$ cat src/rtl/avg_share_ctrl.sv
// avg_share_ctrl: round-robin frame arbiter that time-shares one moving-average
// datapath between two sample requesters (clear, stream, collect, done).
module avg_share_ctrl #(
  parameter int FRAME_LEN = 128,
  parameter int OUT_LEN   = 120,
  parameter int DRAIN_MAX = 16
) (
  input  logic       clk,
  input  logic       reset,
  input  logic [1:0] req,
  input  logic [7:0] din0,
  input  logic [7:0] din1,
  output logic [1:0] gnt,
  output logic       avg_rst,
  output logic [7:0] avg_data,
  input  logic       avg_valid,
  input  logic [7:0] avg_out,
  output logic       out_valid,
  output logic [7:0] out_data,
  output logic       out_id,
  output logic [1:0] done,
  output logic       timeout,
  output logic       busy
);
  localparam int CW = $clog2(FRAME_LEN + 1);
  localparam int DW = $clog2(DRAIN_MAX + 1);

  localparam logic [2:0] S_IDLE   = 3'd0;
  localparam logic [2:0] S_CLEAR  = 3'd1;
  localparam logic [2:0] S_STREAM = 3'd2;
  localparam logic [2:0] S_DRAIN  = 3'd3;
  localparam logic [2:0] S_DONE   = 3'd4;

  localparam logic [CW-1:0] SAMPLE_LAST = CW'(FRAME_LEN - 1);
  localparam logic [CW-1:0] RES_FULL    = CW'(OUT_LEN);
  localparam logic [DW-1:0] DRAIN_LAST  = DW'(DRAIN_MAX - 1);

  logic [2:0]    state_q, state_d;
  logic          owner_q, owner_d;
  logic          last_q, last_d;
  logic [CW-1:0] sample_cnt_q, sample_cnt_d;
  logic [CW-1:0] res_cnt_q, res_cnt_d;
  logic [DW-1:0] drain_cnt_q, drain_cnt_d;
  logic [1:0]    gnt_q, gnt_d;
  logic          avg_rst_q, avg_rst_d;
  logic [7:0]    avg_data_q, avg_data_d;
  logic          out_valid_q, out_valid_d;
  logic [7:0]    out_data_q, out_data_d;
  logic          out_id_q, out_id_d;
  logic [1:0]    done_q, done_d;
  logic          timeout_q, timeout_d;
  logic          busy_q, busy_d;

  always_comb begin
    state_d      = state_q;
    owner_d      = owner_q;
    last_d       = last_q;
    sample_cnt_d = sample_cnt_q;
    res_cnt_d    = res_cnt_q;
    drain_cnt_d  = drain_cnt_q;
    avg_data_d   = avg_data_q;
    out_valid_d  = 1'b0;
    out_data_d   = out_data_q;
    out_id_d     = out_id_q;
    timeout_d    = timeout_q;

    case (state_q)
      S_IDLE: begin
        // On a tie the requester that did not own the previous frame wins
        if (req != 2'b00) begin
          owner_d = (req == 2'b11) ? ~last_q : req[1];
          state_d = S_CLEAR;
        end
      end
      S_CLEAR: begin
        sample_cnt_d = '0;
        res_cnt_d    = '0;
        drain_cnt_d  = '0;
        state_d      = S_STREAM;
      end
      S_STREAM: begin
        avg_data_d   = owner_q ? din1 : din0;
        sample_cnt_d = sample_cnt_q + CW'(1);
        if (sample_cnt_q == SAMPLE_LAST)
          state_d = (res_cnt_q == RES_FULL) ? S_DONE : S_DRAIN;
      end
      S_DRAIN: begin
        if (res_cnt_q == RES_FULL) begin
          state_d = S_DONE;
        end else if (drain_cnt_q == DRAIN_LAST) begin
          state_d   = S_DONE;
          timeout_d = 1'b1;
        end else begin
          drain_cnt_d = drain_cnt_q + DW'(1);
        end
      end
      S_DONE: begin
        last_d  = owner_q;
        state_d = S_IDLE;
      end
      default: state_d = S_IDLE;
    endcase

    // Results are only accepted while the averager is out of reset and the frame quota is open
    if ((state_q == S_STREAM || state_q == S_DRAIN) && !avg_rst_q &&
        (res_cnt_q < RES_FULL) && avg_valid) begin
      out_valid_d = 1'b1;
      out_data_d  = avg_out;
      out_id_d    = owner_q;
      res_cnt_d   = res_cnt_q + CW'(1);
    end

    gnt_d     = (state_d == S_STREAM) ? (owner_d ? 2'b10 : 2'b01) : 2'b00;
    avg_rst_d = !(state_d == S_STREAM || state_d == S_DRAIN);
    done_d    = (state_d == S_DONE) ? (owner_d ? 2'b10 : 2'b01) : 2'b00;
    busy_d    = (state_d != S_IDLE);
  end

  always_ff @(posedge clk) begin
    if (reset) begin
      state_q      <= S_IDLE;
      owner_q      <= 1'b0;
      last_q       <= 1'b1;
      sample_cnt_q <= '0;
      res_cnt_q    <= '0;
      drain_cnt_q  <= '0;
      gnt_q        <= 2'b00;
      avg_rst_q    <= 1'b1;
      avg_data_q   <= 8'h00;
      out_valid_q  <= 1'b0;
      out_data_q   <= 8'h00;
      out_id_q     <= 1'b0;
      done_q       <= 2'b00;
      timeout_q    <= 1'b0;
      busy_q       <= 1'b0;
    end else begin
      state_q      <= state_d;
      owner_q      <= owner_d;
      last_q       <= last_d;
      sample_cnt_q <= sample_cnt_d;
      res_cnt_q    <= res_cnt_d;
      drain_cnt_q  <= drain_cnt_d;
      gnt_q        <= gnt_d;
      avg_rst_q    <= avg_rst_d;
      avg_data_q   <= avg_data_d;
      out_valid_q  <= out_valid_d;
      out_data_q   <= out_data_d;
      out_id_q     <= out_id_d;
      done_q       <= done_d;
      timeout_q    <= timeout_d;
      busy_q       <= busy_d;
    end
  end

  assign gnt       = gnt_q;
  assign avg_rst   = avg_rst_q;
  assign avg_data  = avg_data_q;
  assign out_valid = out_valid_q;
  assign out_data  = out_data_q;
  assign out_id    = out_id_q;
  assign done      = done_q;
  assign timeout   = timeout_q;
  assign busy      = busy_q;

endmodule

$ cat config.mk
export PLATFORM = asap7
export DESIGN_NAME = avg_share_ctrl
export DESIGN_NICKNAME = d
export VERILOG_FILES = /design/src/rtl/avg_share_ctrl.sv
export SDC_FILE = /design/constraint.sdc
export NUM_CORES = 1
export LEC_CHECK = 0
export ABC_AREA = 1
export BUFFER_PORTS_ARGS = -buffer_cell BUFx2_ASAP7_75t_R
export CAP_MARGIN = 20
export CORE_AREA = 0.8 0.8 11.3 11.5
export CORNER = BC
export DETAILED_ROUTE_END_ITERATION = 12
export DIE_AREA = 0 0 12.1 12.3
export PLACE_DENSITY = 0.67
export SLEW_MARGIN = 5
export SYNTH_ARGS = -nofsm -noshare
export SYNTH_HDL_FRONTEND = slang
export SYNTH_SLANG_ARGS = --single-unit
$ cat constraint.sdc
# times in ps, capacitances in fF
create_clock -name clk -period 166 [get_ports clk]
set_clock_uncertainty 5 [all_clocks]
set_input_delay 24.9 -clock clk [delete_from_list [all_inputs] [get_ports clk]]
set_output_delay 24.9 -clock clk [all_outputs]
set_load 1 [all_outputs]
=== After elaboration in Yosys (flattened, before gate mapping) ===
Index checks and enable logic that the tools add are counted.

* Magnitude comparators: 1
* Reduce and logical (&&, ||, !) cells: 17
* $mul: 0
* Add/sub/neg operators: 3
* Divide/modulo/power cells: 0
* Equal/unequal tests: 13
* Shifts and indexed selects: 0
* Multiplexer cells: 18
* Bitwise gates (word level): 4

{| class="wikitable"
|+ Operators by type and width
! kind !! number
|-
| $mux 8 || 3
|-
| $add 8x1->8 const B || 2
|-
| $eq 8x7->1 const B || 2
|-
| $pmux 8 s2 || 1
|-
| $mux 3 || 5
|-
| $eq 3x2->1 const B || 4
|-
| $pmux 3 s4 || 1
|-
| $mux 5 || 2
|-
| $pmux 5 s2 || 1
|-
| $lt 8x7->1 const B || 1
|-
| $reduce_bool 2->1 || 4
|-
| $eq 3x3->1 const B || 2
|-
| $reduce_and 3->1 || 2
|-
| $add 5x1->5 const B || 1
|-
| $eq 5x4->1 const B || 1
|-
| $mux 1 || 4
|-
| $ne 2x2->1 const B || 2
|-
| $not 1->1 || 4
|-
| $reduce_or 2->1 || 2
|-
| $eq 3x1->1 const B || 1
|-
| $logic_and 1x1->1 || 3
|-
| $logic_not 3->1 || 1
|-
| $reduce_bool 3->1 || 1
|-
| $eq 2x2->1 const B || 1
|-
| other kinds (3) || 5
|}

* Memory bits (read-only): 0
* Logic and storage cells: 71
* Input port bits: 29
* Flip-flop bits (word level): 51
* RAM bits: 0
* Latch bits: 0
* Memories kept: 0

=== Longest topological paths before layout ===
Gate-level depths: netlist (run 1).

* Depth after elaboration: 7
* Gate-level depth with buffers: 9
* Gate-level depth less buffers: 9

=== Worst setup path before layout (run 1) ===
Ideal clock, no wire load.

* Path type: register to register
* Start point: register drain_cnt_q[0]
* End point: register drain_cnt_q[1]
* Data arrival time: 152.8 ps
* Cell stages (with the launch flop): 9
* Setup slack: -7.2 ps
* Required time: 145.6 ps
* Path through: DFFHQNx1 > NOR2x2 > NAND2x2 > NOR2x2 > INVx2 > AOI21x1 > NOR2x1 > OAI21x1 > NOR2x1

* Cells in the longest elaborated chain, start to end: 4
* Elaborated cells on any way between the ends: 7
* Classes of those cells: add/sub: 1; eq/ne: 2; mux: 3; reduce/logical: 1

{| class="wikitable"
|+ RTL lines
! item !! RTL line !! source
|-
| from (decl) || 43 || <nowiki>logic [DW-1:0] drain_cnt_q, drain_cnt_d;</nowiki>
|-
| from (signal assigned) || 142 || <nowiki>drain_cnt_q <= drain_cnt_d;</nowiki>
|-
| $add 5x1->5 || 94 || <nowiki>drain_cnt_d = drain_cnt_q + DW'(1);</nowiki>
|-
| $mux 5 || 90 || <nowiki>end else if (drain_cnt_q == DRAIN_LAST) begin</nowiki>
|-
| $mux 5 || 88 || <nowiki>if (res_cnt_q == RES_FULL) begin</nowiki>
|-
| $pmux 5 s2 || 67 || <nowiki>case (state_q)</nowiki>
|}

Several ways; a longest one is shown, not always the timed one. The select of a mux whose other input is x is not followed.
A chain may end at the register's enable or synchronous reset.

=== Final worst setup path (run 1) ===
* Start point: register res_cnt_q[4]
* End point: register drain_cnt_q[2]

* Cells in the longest elaborated chain, start to end: 3

{| class="wikitable"
|+ RTL lines
! item !! RTL line !! source
|-
| from (decl) || 42 || <nowiki>logic [CW-1:0] res_cnt_q, res_cnt_d;</nowiki>
|-
| from (signal assigned) || 141 || <nowiki>res_cnt_q <= res_cnt_d;</nowiki>
|-
| $eq 8x7->1 || 88 ||
|-
| $ne 2x2->1 (no line) || n/a ||
|-
| $reduce_and 3->1 (no line) || n/a ||
|}

Every way passes these cells.

==> results_tabular.tex, run 1 <==
\begin{tabular}{lr}
\hline
Metric & Value \\
\hline
\multicolumn{2}{l}{\textbf{Final layout}} \\
Utilization after layout & 0.4564 \\
Most common cell after layout, fill and taps aside & BUFx2\_ASAP7\_75t\_R \\
Final antenna diode count & 0 \\
Proportion of layout cells with a drive suffix above 1 & 0.5529 \\
Count of placed standard cells in the final layout, fillers left out & 503 \\
Highest-count cells in the layout ignoring fill and taps & BUFx2\_ASAP7\_75t\_R (76), DFFHQNx1\_ASAP7\_75t\_R (49), INVx1\_ASAP7\_75t\_R (48) \\
Area growth, synth to finish & 33.99\% \\
Number of nets in the layout & 453 \\
\multicolumn{2}{l}{\textbf{Floorplan}} \\
Initial core utilization & 0.3406 \\
Total die area & 148.8 um\^{}2 \\
Core Area & 110.3 um\^{}2 \\
Die W & 12.10 um \\
I/O pin total & 54 \\
Die span in y & 12.30 um \\
Number of placement rows & 39 \\
\multicolumn{2}{l}{\textbf{Clocking}} \\
Depth of the CTS H-tree & 2 \\
Clock root buffer & BUFx2\_ASAP7\_75t\_R \\
TritonCTS clock tree & built \\
Clock-pin slew reported for the worst setup and hold paths after clock tree synthesis & 34 ps \\
Insertion delay to the later sink of the worst-skew pair & 43 ps \\
CTS buffer count & 5 \\
Clock Sink Count & 50 \\
Clock tree buffer depth & 2 \\
\multicolumn{2}{l}{\textbf{Placement}} \\
Placed wire-length estimate & 527.4 um \\
Number of port buffers & 53 \\
Placer's final routability congestion estimate & 0.5370 \\
Number of instances in the placed design & 463 \\
\multicolumn{2}{l}{\textbf{Pwr}} \\
Gate power share & 0.271 \\
Peak supply drop & 7.244 mV \\
Switching power & 300.3 uW \\
Switching fraction of total power & 0.2784 \\
Power per Cell Area & 21430 nW/um\^{}2 \\
Internal & 778.3 uW \\
Total Power & 1079 uW \\
Standby leakage power & 0.03469 uW \\
Clock network fraction of total power & 0.262 \\
Reg power frac & 0.467 \\
\multicolumn{2}{l}{\textbf{Hold path}} \\
Worst hold start & avg\_out[1] \\
Type of the worst min-delay path & in -> reg \\
Hold Path Cell Cnt & 4 \\
\multicolumn{2}{l}{\textbf{Routing}} \\
Routed wl M4 & 56 um \\
Via density per instance & 5.477 \\
Mean routed wirelength per cell & 1.406 um \\
Total vias in the final route & 2755 \\
Number of detailed-route iterations in the first pass & 2 \\
Total length of routed M3 wires & 339 um \\
Remaining routing DRC violations & 0 \\
Routed Antenna Nets & 0 \\
DRT iter0 DRCs & 18 \\
Routed length on M2 & 300 um \\
Wire length reported by the detailed router & 707 um \\
\multicolumn{2}{l}{\textbf{Synth}} \\
Mean Syn Cell Area & 0.1228 um\^{}2 \\
Cell type with the highest aggregate area in the netlist & DFFHQNx1\_ASAP7\_75t\_R \\
Seq/Total Area, Yosys & 0.3880 \\
Total standard cell area after synthesis & 37.57 um\^{}2 \\
Post-Synthesis Net Count & 335 \\
Instance count of the mapped netlist & 306 \\
FFs w/ async S/R, synth & 0 \\
Post-synthesis cell type count & 26 \\
Number of synthesized register bits & 50 \\
Main area contributors after synthesis & DFFHQNx1\_ASAP7\_75t\_R (39\%), OA21x2\_ASAP7\_75t\_R (13\%), INVx1\_ASAP7\_75t\_R (5.8\%) \\
Most frequently used flop master after synthesis & DFFHQNx1\_ASAP7\_75t\_R \\
Yosys synthesis warning count & 1 \\
Proportion of netlist area held by the largest area contributor & 0.3880 \\
\multicolumn{2}{l}{\textbf{STA}} \\
Fmax & 5857 MHz \\
Max transition margin & 0.8144 \\
Period utilisation layout & 1.029 \\
Unrepaired setup endpoints after global routing & yes \\
Final setup viols & 5 \\
Max Slew Vio Count & 0 \\
Actual slew at the worst max-slew pin & 59.39 ps \\
Final hold violations & 0 \\
Post-layout min period & 170.7 ps \\
Final worst-path setup slack & -4.737 ps \\
\multicolumn{2}{l}{\textbf{GRT}} \\
Largest net degree at the start of global routing & 30 \\
Via count of the first global-routing pass & 2725 \\
Global-route wire length before repair & 1182 um \\
Overall Global Routing Usage & 0.05926 \\
Remaining Overflow, GRT & 0 \\
\multicolumn{2}{l}{\textbf{Worst setup path}} \\
Reg2reg start & res\_cnt\_q[4] \\
Endpoint required time on the critical path & 194 ps \\
Worst Setup End Kind & flop \\
Largest incremental delay on the critical path & 51 ps \\
Crit path from & res\_cnt\_q[4] \\
Maximum fanout count along the critical path & 3 \\
Data arrival time at the worst-slack endpoint & 199 ps \\
Ordered cell list for the critical path & NOR2x1 -> NAND2x1 -> BUFx3 -> OAI21x1 -> OAI21x1 -> BUFx3 -> AOI21x1 -> NOR3x1 \\
Library cell contributing the largest single delay on the critical path & DFFHQNx1\_ASAP7\_75t\_R \\
Startpoint-to-endpoint class of the critical path & reg -> reg \\
Category of the worst setup path launch point & flop \\
Reg2reg path depth & 8 \\
\multicolumn{2}{l}{\textbf{Job}} \\
Number of max-cap violations & 0 \\
\multicolumn{2}{l}{\textbf{Status}} \\
Result of the run & finished with violations \\
Violated checks & negative setup slack \\
\hline
\end{tabular}
==> metal layers <==
metal | global-route usage | share of wire
M2 | 0.1344 | 0.42
M3 | 0.1213 | 0.48
M4 | 0.02155 | 0.079
M5 | 0.009752 | 0.016
M6 | 0 | 0
M7 | 0 | 0
==> cells by family after synthesis <==
| kind of cell | synth area share |
|---|---|
| AO/OA/AOI/OAI | 0.2596 |
| AND/OR/NAND/NOR | 0.2449 |
| buffers and inverters | 0.1075 |
| flip-flops | 0.3880 |
==> cell usage after synthesis, types with 2 or more instances <==
master and number:
NAND2x2_ASAP7_75t_R 6, NAND2x1_ASAP7_75t_R 15, NOR2x2_ASAP7_75t_R 7, AND4x1_ASAP7_75t_R 3, NOR3x1_ASAP7_75t_R 4, AO21x1_ASAP7_75t_R 19
BUFx6f_ASAP7_75t_R 4, NAND3x1_ASAP7_75t_R 2, AOI211x1_ASAP7_75t_R 2, OAI21x1_ASAP7_75t_R 15, AND2x2_ASAP7_75t_R 19, BUFx3_ASAP7_75t_R 2
BUFx2_ASAP7_75t_R 4, OR3x1_ASAP7_75t_R 2, OA21x2_ASAP7_75t_R 47, AND3x1_ASAP7_75t_R 8, INVx1_ASAP7_75t_R 50, AOI21x1_ASAP7_75t_R 9
DFFHQNx1_ASAP7_75t_R 50, NOR2x1_ASAP7_75t_R 24, INVx2_ASAP7_75t_R 9
==> through the flow <==
stage	worst slack (ps)	setup TNS, ps	area, um^2	hold slack (ps)
CTS	-4.005	-10.90	48.52	0.5926
global route	-13.31	-161.8	50.34	8.381
detailed placement	-9.296	-109.1	46.10	31.74
global placement	-6.899	-63.88	46.10	32.06
finish	-4.737	-16.43	50.34	11.84
floorplan	-4.582	-9.044	37.70	30.76
==> registers in the layout, summed over array words and instances (netlist names) <==
signal and cells:
avg_data 8, avg_rst 1, busy 1, done 2, drain_cnt_q 5, gnt 2, last_q 1, out_data 8
out_id 1, out_valid 1, owner_q 1, res_cnt_q 7, sample_cnt_q 8, state_q 3, timeout 1
==> path summary, 6_finish.rpt <==
check	slack (ps)	endpoint
worst max-delay path	-5	drain_cnt_q[2]
worst min-delay path	12	out_data[1]
worst max register to register	-5	drain_cnt_q[2]
worst min register to register	33	drain_cnt_q[4]
==> power by group through the flow <==
stage               Combinational [uW]  Sequential (uW)  Clock, uW
floorplan                          192              522          0
global placement                   259              522          0
detailed placement                 260              522          0
CTS                                275              504        288
global route                       306              505        303
finish                             292              503        283
==> what timing repair did <==
action,in CTS,in global routing
setup buffers,8,7
hold endpoints to repair,8,10
setup endpoints to repair,26,34
hold buffers,8,9
gates resized for setup,7,11
pin swaps,12,24
==> worst max-delay path: cells and delay by family (launching register included) <==
kind                   cells  cell delay (ps)
AO/OA/AOI/OAI              3               30
flip-flops                 1               51
buffers and inverters      2               33
AND/OR/NAND/NOR            3               42
==> final cells by class <==
| type | count | area, um^2 |
|---|---|---|
| Clock buffer | 7 | 0.8748 |
| Fill cell | 546 | 59.97 |
| Sequential cell | 50 | 14.59 |
| Inverter | 61 | 2.931 |
| Clock inverter | 1 | 0.07290 |
| Multi-Input combinational cell | 184 | 19.54 |
| Tap cell | 78 | 2.274 |
| Timing Repair Buffer | 122 | 10.06 |
(Power assumes the default switching activity.)
==> run 2, diff against run 1 <==
==> config.mk (replaced) <==
export PLATFORM = asap7
export DESIGN_NAME = avg_share_ctrl
export DESIGN_NICKNAME = d
export VERILOG_FILES = /design/src/rtl/avg_share_ctrl.sv
export SDC_FILE = /design/constraint.sdc
export NUM_CORES = 1
export LEC_CHECK = 0
export BUFFER_PORTS_ARGS = -buffer_cell BUFx2_ASAP7_75t_R
export CAP_MARGIN = 10
export CORE_AREA = 0.8 0.8 10.9 11.1
export CORNER = BC
export DETAILED_ROUTE_END_ITERATION = 12
export DIE_AREA = 0 0 11.7 11.9
export PLACE_DENSITY = 0.68
export SKIP_LAST_GASP = 1
export SLEW_MARGIN = 5
export SYNTH_ARGS = -nofsm -noshare
export SYNTH_HDL_FRONTEND = slang
export SYNTH_SLANG_ARGS = --single-unit
==> results_tabular.tex, run 2 <==
\begin{tabular}{lr}
\hline
Metric & Value \\
\hline
\multicolumn{2}{l}{\textbf{Floorplan}} \\
Die W & 11.70 um \\
Die span in y & 11.90 um \\
I/O pin total & 54 \\
Core Area & 103.1 um\^{}2 \\
Initial core utilization & 0.3363 \\
Total die area & 139.2 um\^{}2 \\
Number of placement rows & 38 \\
\multicolumn{2}{l}{\textbf{Hold path}} \\
Worst hold start & req[0] \\
Hold Path Cell Cnt & 3 \\
Hold worst-path end & owner\_q \\
Type of the worst min-delay path & in -> reg \\
\multicolumn{2}{l}{\textbf{Worst setup path}} \\
Reg2reg start & res\_cnt\_q[6] \\
Data arrival time at the worst-slack endpoint & 212 ps \\
Ordered cell list for the critical path & OR4x1 -> BUFx3 -> OR3x1 -> BUFx6f -> AOI221x1 -> AND3x1 \\
Largest incremental delay on the critical path & 43 ps \\
Worst Setup End Kind & flop \\
Worst R2R Setup Slack & -17 ps \\
Buffers \& Inverters on Critical Path & 2 \\
Reg2reg path depth & 6 \\
Library cell contributing the largest single delay on the critical path & DFFHQNx1\_ASAP7\_75t\_R \\
Cell class contributing the biggest share of worst-path delay & simple AND/OR/NAND/NOR gates \\
Startpoint-to-endpoint class of the critical path & reg -> reg \\
Maximum fanout count along the critical path & 3 \\
Category of the worst setup path launch point & flop \\
Critical register-to-register path endpoint & gnt[0] \\
Endpoint required time on the critical path & 195 ps \\
\multicolumn{2}{l}{\textbf{Synth}} \\
Seq/Total Area, Yosys & 0.4207 \\
Post-Synthesis Net Count & 310 \\
FFs w/ async S/R, synth & 0 \\
Cell with the most instances after synthesis & DFFHQNx1\_ASAP7\_75t\_R \\
Cell type with the highest aggregate area in the netlist & DFFHQNx1\_ASAP7\_75t\_R \\
Most frequently used flop master after synthesis & DFFHQNx1\_ASAP7\_75t\_R \\
Most frequent cells after synthesis & DFFHQNx1\_ASAP7\_75t\_R (50), INVx1\_ASAP7\_75t\_R (48), NAND2x1\_ASAP7\_75t\_R (19) \\
Mean Syn Cell Area & 0.1233 um\^{}2 \\
Total standard cell area after synthesis & 34.66 um\^{}2 \\
Proportion of netlist area held by the largest area contributor & 0.4207 \\
Post-synthesis cell type count & 26 \\
Number of synthesized register bits & 50 \\
Main area contributors after synthesis & DFFHQNx1\_ASAP7\_75t\_R (42\%), INVx1\_ASAP7\_75t\_R (6.1\%), OA211x2\_ASAP7\_75t\_R (6.1\%) \\
Yosys synthesis warning count & 1 \\
Instance count of the mapped netlist & 281 \\
\multicolumn{2}{l}{\textbf{Status}} \\
Violated checks & negative setup slack \\
Result of the run & finished with violations \\
\multicolumn{2}{l}{\textbf{Final layout}} \\
Proportion of layout cells with a drive suffix above 1 & 0.4910 \\
Utilization after layout & 0.4509 \\
Final antenna diode count & 0 \\
Area growth, synth to finish & 34.08\% \\
Highest-count cells in the layout ignoring fill and taps & BUFx2\_ASAP7\_75t\_R (68), DFFHQNx1\_ASAP7\_75t\_R (48), INVx1\_ASAP7\_75t\_R (47) \\
Combined flip-flop and latch cell area & 14.61 um\^{}2 \\
Number of nets in the layout & 417 \\
Fillers & 527 \\
Most common cell after layout, fill and taps aside & BUFx2\_ASAP7\_75t\_R \\
Area used by multi-input combinational logic & 17.07 um\^{}2 \\
\multicolumn{2}{l}{\textbf{Clocking}} \\
Insertion delay to the later sink of the worst-skew pair & 42 ps \\
Depth of the CTS H-tree & 2 \\
TritonCTS clock tree & built \\
Clock root buffer & BUFx2\_ASAP7\_75t\_R \\
Clock-pin slew reported for the worst setup and hold paths after clock tree synthesis & 34 ps \\
Clock Sink Count & 50 \\
Clock tree buffer depth & 2 \\
CTS buffer count & 5 \\
\multicolumn{2}{l}{\textbf{Placement}} \\
Number of port buffers & 53 \\
Placed wire-length estimate & 502.6 um \\
Placer's final routability congestion estimate & 0.5421 \\
\multicolumn{2}{l}{\textbf{STA}} \\
Unrepaired setup endpoints after global routing & yes \\
Period utilisation layout & 1.100 \\
Fmax & 5478 MHz \\
Max transition margin & 0.8245 \\
Final setup viols & 41 \\
Final hold violations & 0 \\
Max Slew Vio Count & 0 \\
Final worst-path setup slack & -16.56 ps \\
Post-layout min period & 182.6 ps \\
Actual slew at the worst max-slew pin & 56.17 ps \\
\multicolumn{2}{l}{\textbf{Routing}} \\
Remaining routing DRC violations & 0 \\
Routed Antenna Nets & 0 \\
DRT iter0 DRCs & 63 \\
Total vias in the final route & 2693 \\
Mean routed wirelength per cell & 1.490 um \\
Via density per instance & 5.791 \\
Number of detailed-route iterations in the first pass & 3 \\
Wire length reported by the detailed router & 693 um \\
\multicolumn{2}{l}{\textbf{Pwr}} \\
Power per Cell Area & 21320 nW/um\^{}2 \\
Total Power & 990.6 uW \\
Peak supply drop & 6.815 mV \\
Standby leakage power & 0.03320 uW \\
\multicolumn{2}{l}{\textbf{GRT}} \\
Via count of the first global-routing pass & 2720 \\
Remaining Overflow, GRT & 0 \\
Overall Global Routing Usage & 0.06352 \\
Largest net degree at the start of global routing & 19 \\
Global-route wire length before repair & 1159 um \\
\multicolumn{2}{l}{\textbf{Job}} \\
Number of max-cap violations & 0 \\
\hline
\end{tabular}
==> run 2: cell count changes after synthesis, moves of 6 or more <==
cell	before	now
NAND2x2_ASAP7_75t_R	6	0
BUFx2_ASAP7_75t_R	4	14
OR2x2_ASAP7_75t_R	1	13
OA21x2_ASAP7_75t_R	47	9
OR3x1_ASAP7_75t_R	2	14
OAI21x1_ASAP7_75t_R	15	7
OA211x2_ASAP7_75t_R	0	18
NOR2x2_ASAP7_75t_R	7	0
NOR2x1_ASAP7_75t_R	24	9
INVx2_ASAP7_75t_R	9	0
==> run 2: metal layers <==
layer	track usage	wire length (um)
M5	0.01487	25
M3	0.1330	338
M4	0.02171	45
M2	0.1391	283
M6	0	0
M7	0	0
==> run 2: how the worst max path moves through the flow <==
stage,from,end,cells after the start
floorplan,res_cnt_q[4],busy,7
finish,res_cnt_q[6],gnt[0],6
global placement,sample_cnt_q[2],state_q[0],6
CTS,res_cnt_q[6],gnt[0],5
global route,res_cnt_q[6],res_cnt_q[5],7
detailed placement,sample_cnt_q[2],done[0],5
==> run 2: cells by family (layout without fill, tap and decap cells) <==
logic type             after synthesis  after routing  share of synthesized area
AO/OA/AOI/OAI                       72             72                     0.2301
XOR/XNOR                             2              2                   0.009255
flip-flops                          50             50                     0.4207
buffers and inverters               64            172                    0.09844
AND/OR/NAND/NOR                     93             93                     0.2415
==> run 2: through the flow <==
| step | instances | setup WS, ps | area (um^2) | setup TNS, ps | hold slack, ps |
|---|---|---|---|---|---|
| floorplan | 281 | -41.23 | 34.95 | -636.7 | 30.35 |
| global placement | 435 | -16.28 | 43.29 | -298.9 | 31.33 |
| detailed placement | 435 | -19.05 | 43.29 | -343.6 | 31.89 |
| CTS | 463 | -13.17 | 46.00 | -306.6 | 6.241 |
| global route | 465 | -20.69 | 46.47 | -573.1 | 4.523 |
| finish | 465 | -16.56 | 46.47 | -419.9 | 7.381 |
==> run 2: tightest hold or removal path: stages <==
cell                delay, ps
BUFx2_ASAP7_75t_R          11
AO32x1_ASAP7_75t_R         23
NOR2x1_ASAP7_75t_R         10
==> run 2: area by class of cell <==
type | instances | area share
clock buffers | 7 | 0.01192
clock inverters | 1 | 0.001569
inverters | 48 | 0.04550
multi-input cells | 167 | 0.3674
flip-flops and latches | 50 | 0.3144
well taps | 76 | 0.04769
repair buffers | 116 | 0.2115
==> run 2: power by group <==
part           switching [uW]  internal, uW
Combinational             123           147
Sequential               16.6           493
Clock                     145          66.8
==> run 2: what timing repair did <==
item / CTS / global route
setup buffers: 10 / 1
gates resized for setup: 4 / 8
gates cloned: 2 / 1
endpoints found under the setup margin: 41 / 46
pin swaps: 18 / 10
hold buffers: 8 / 0
hold endpoints to repair: 8 / 0
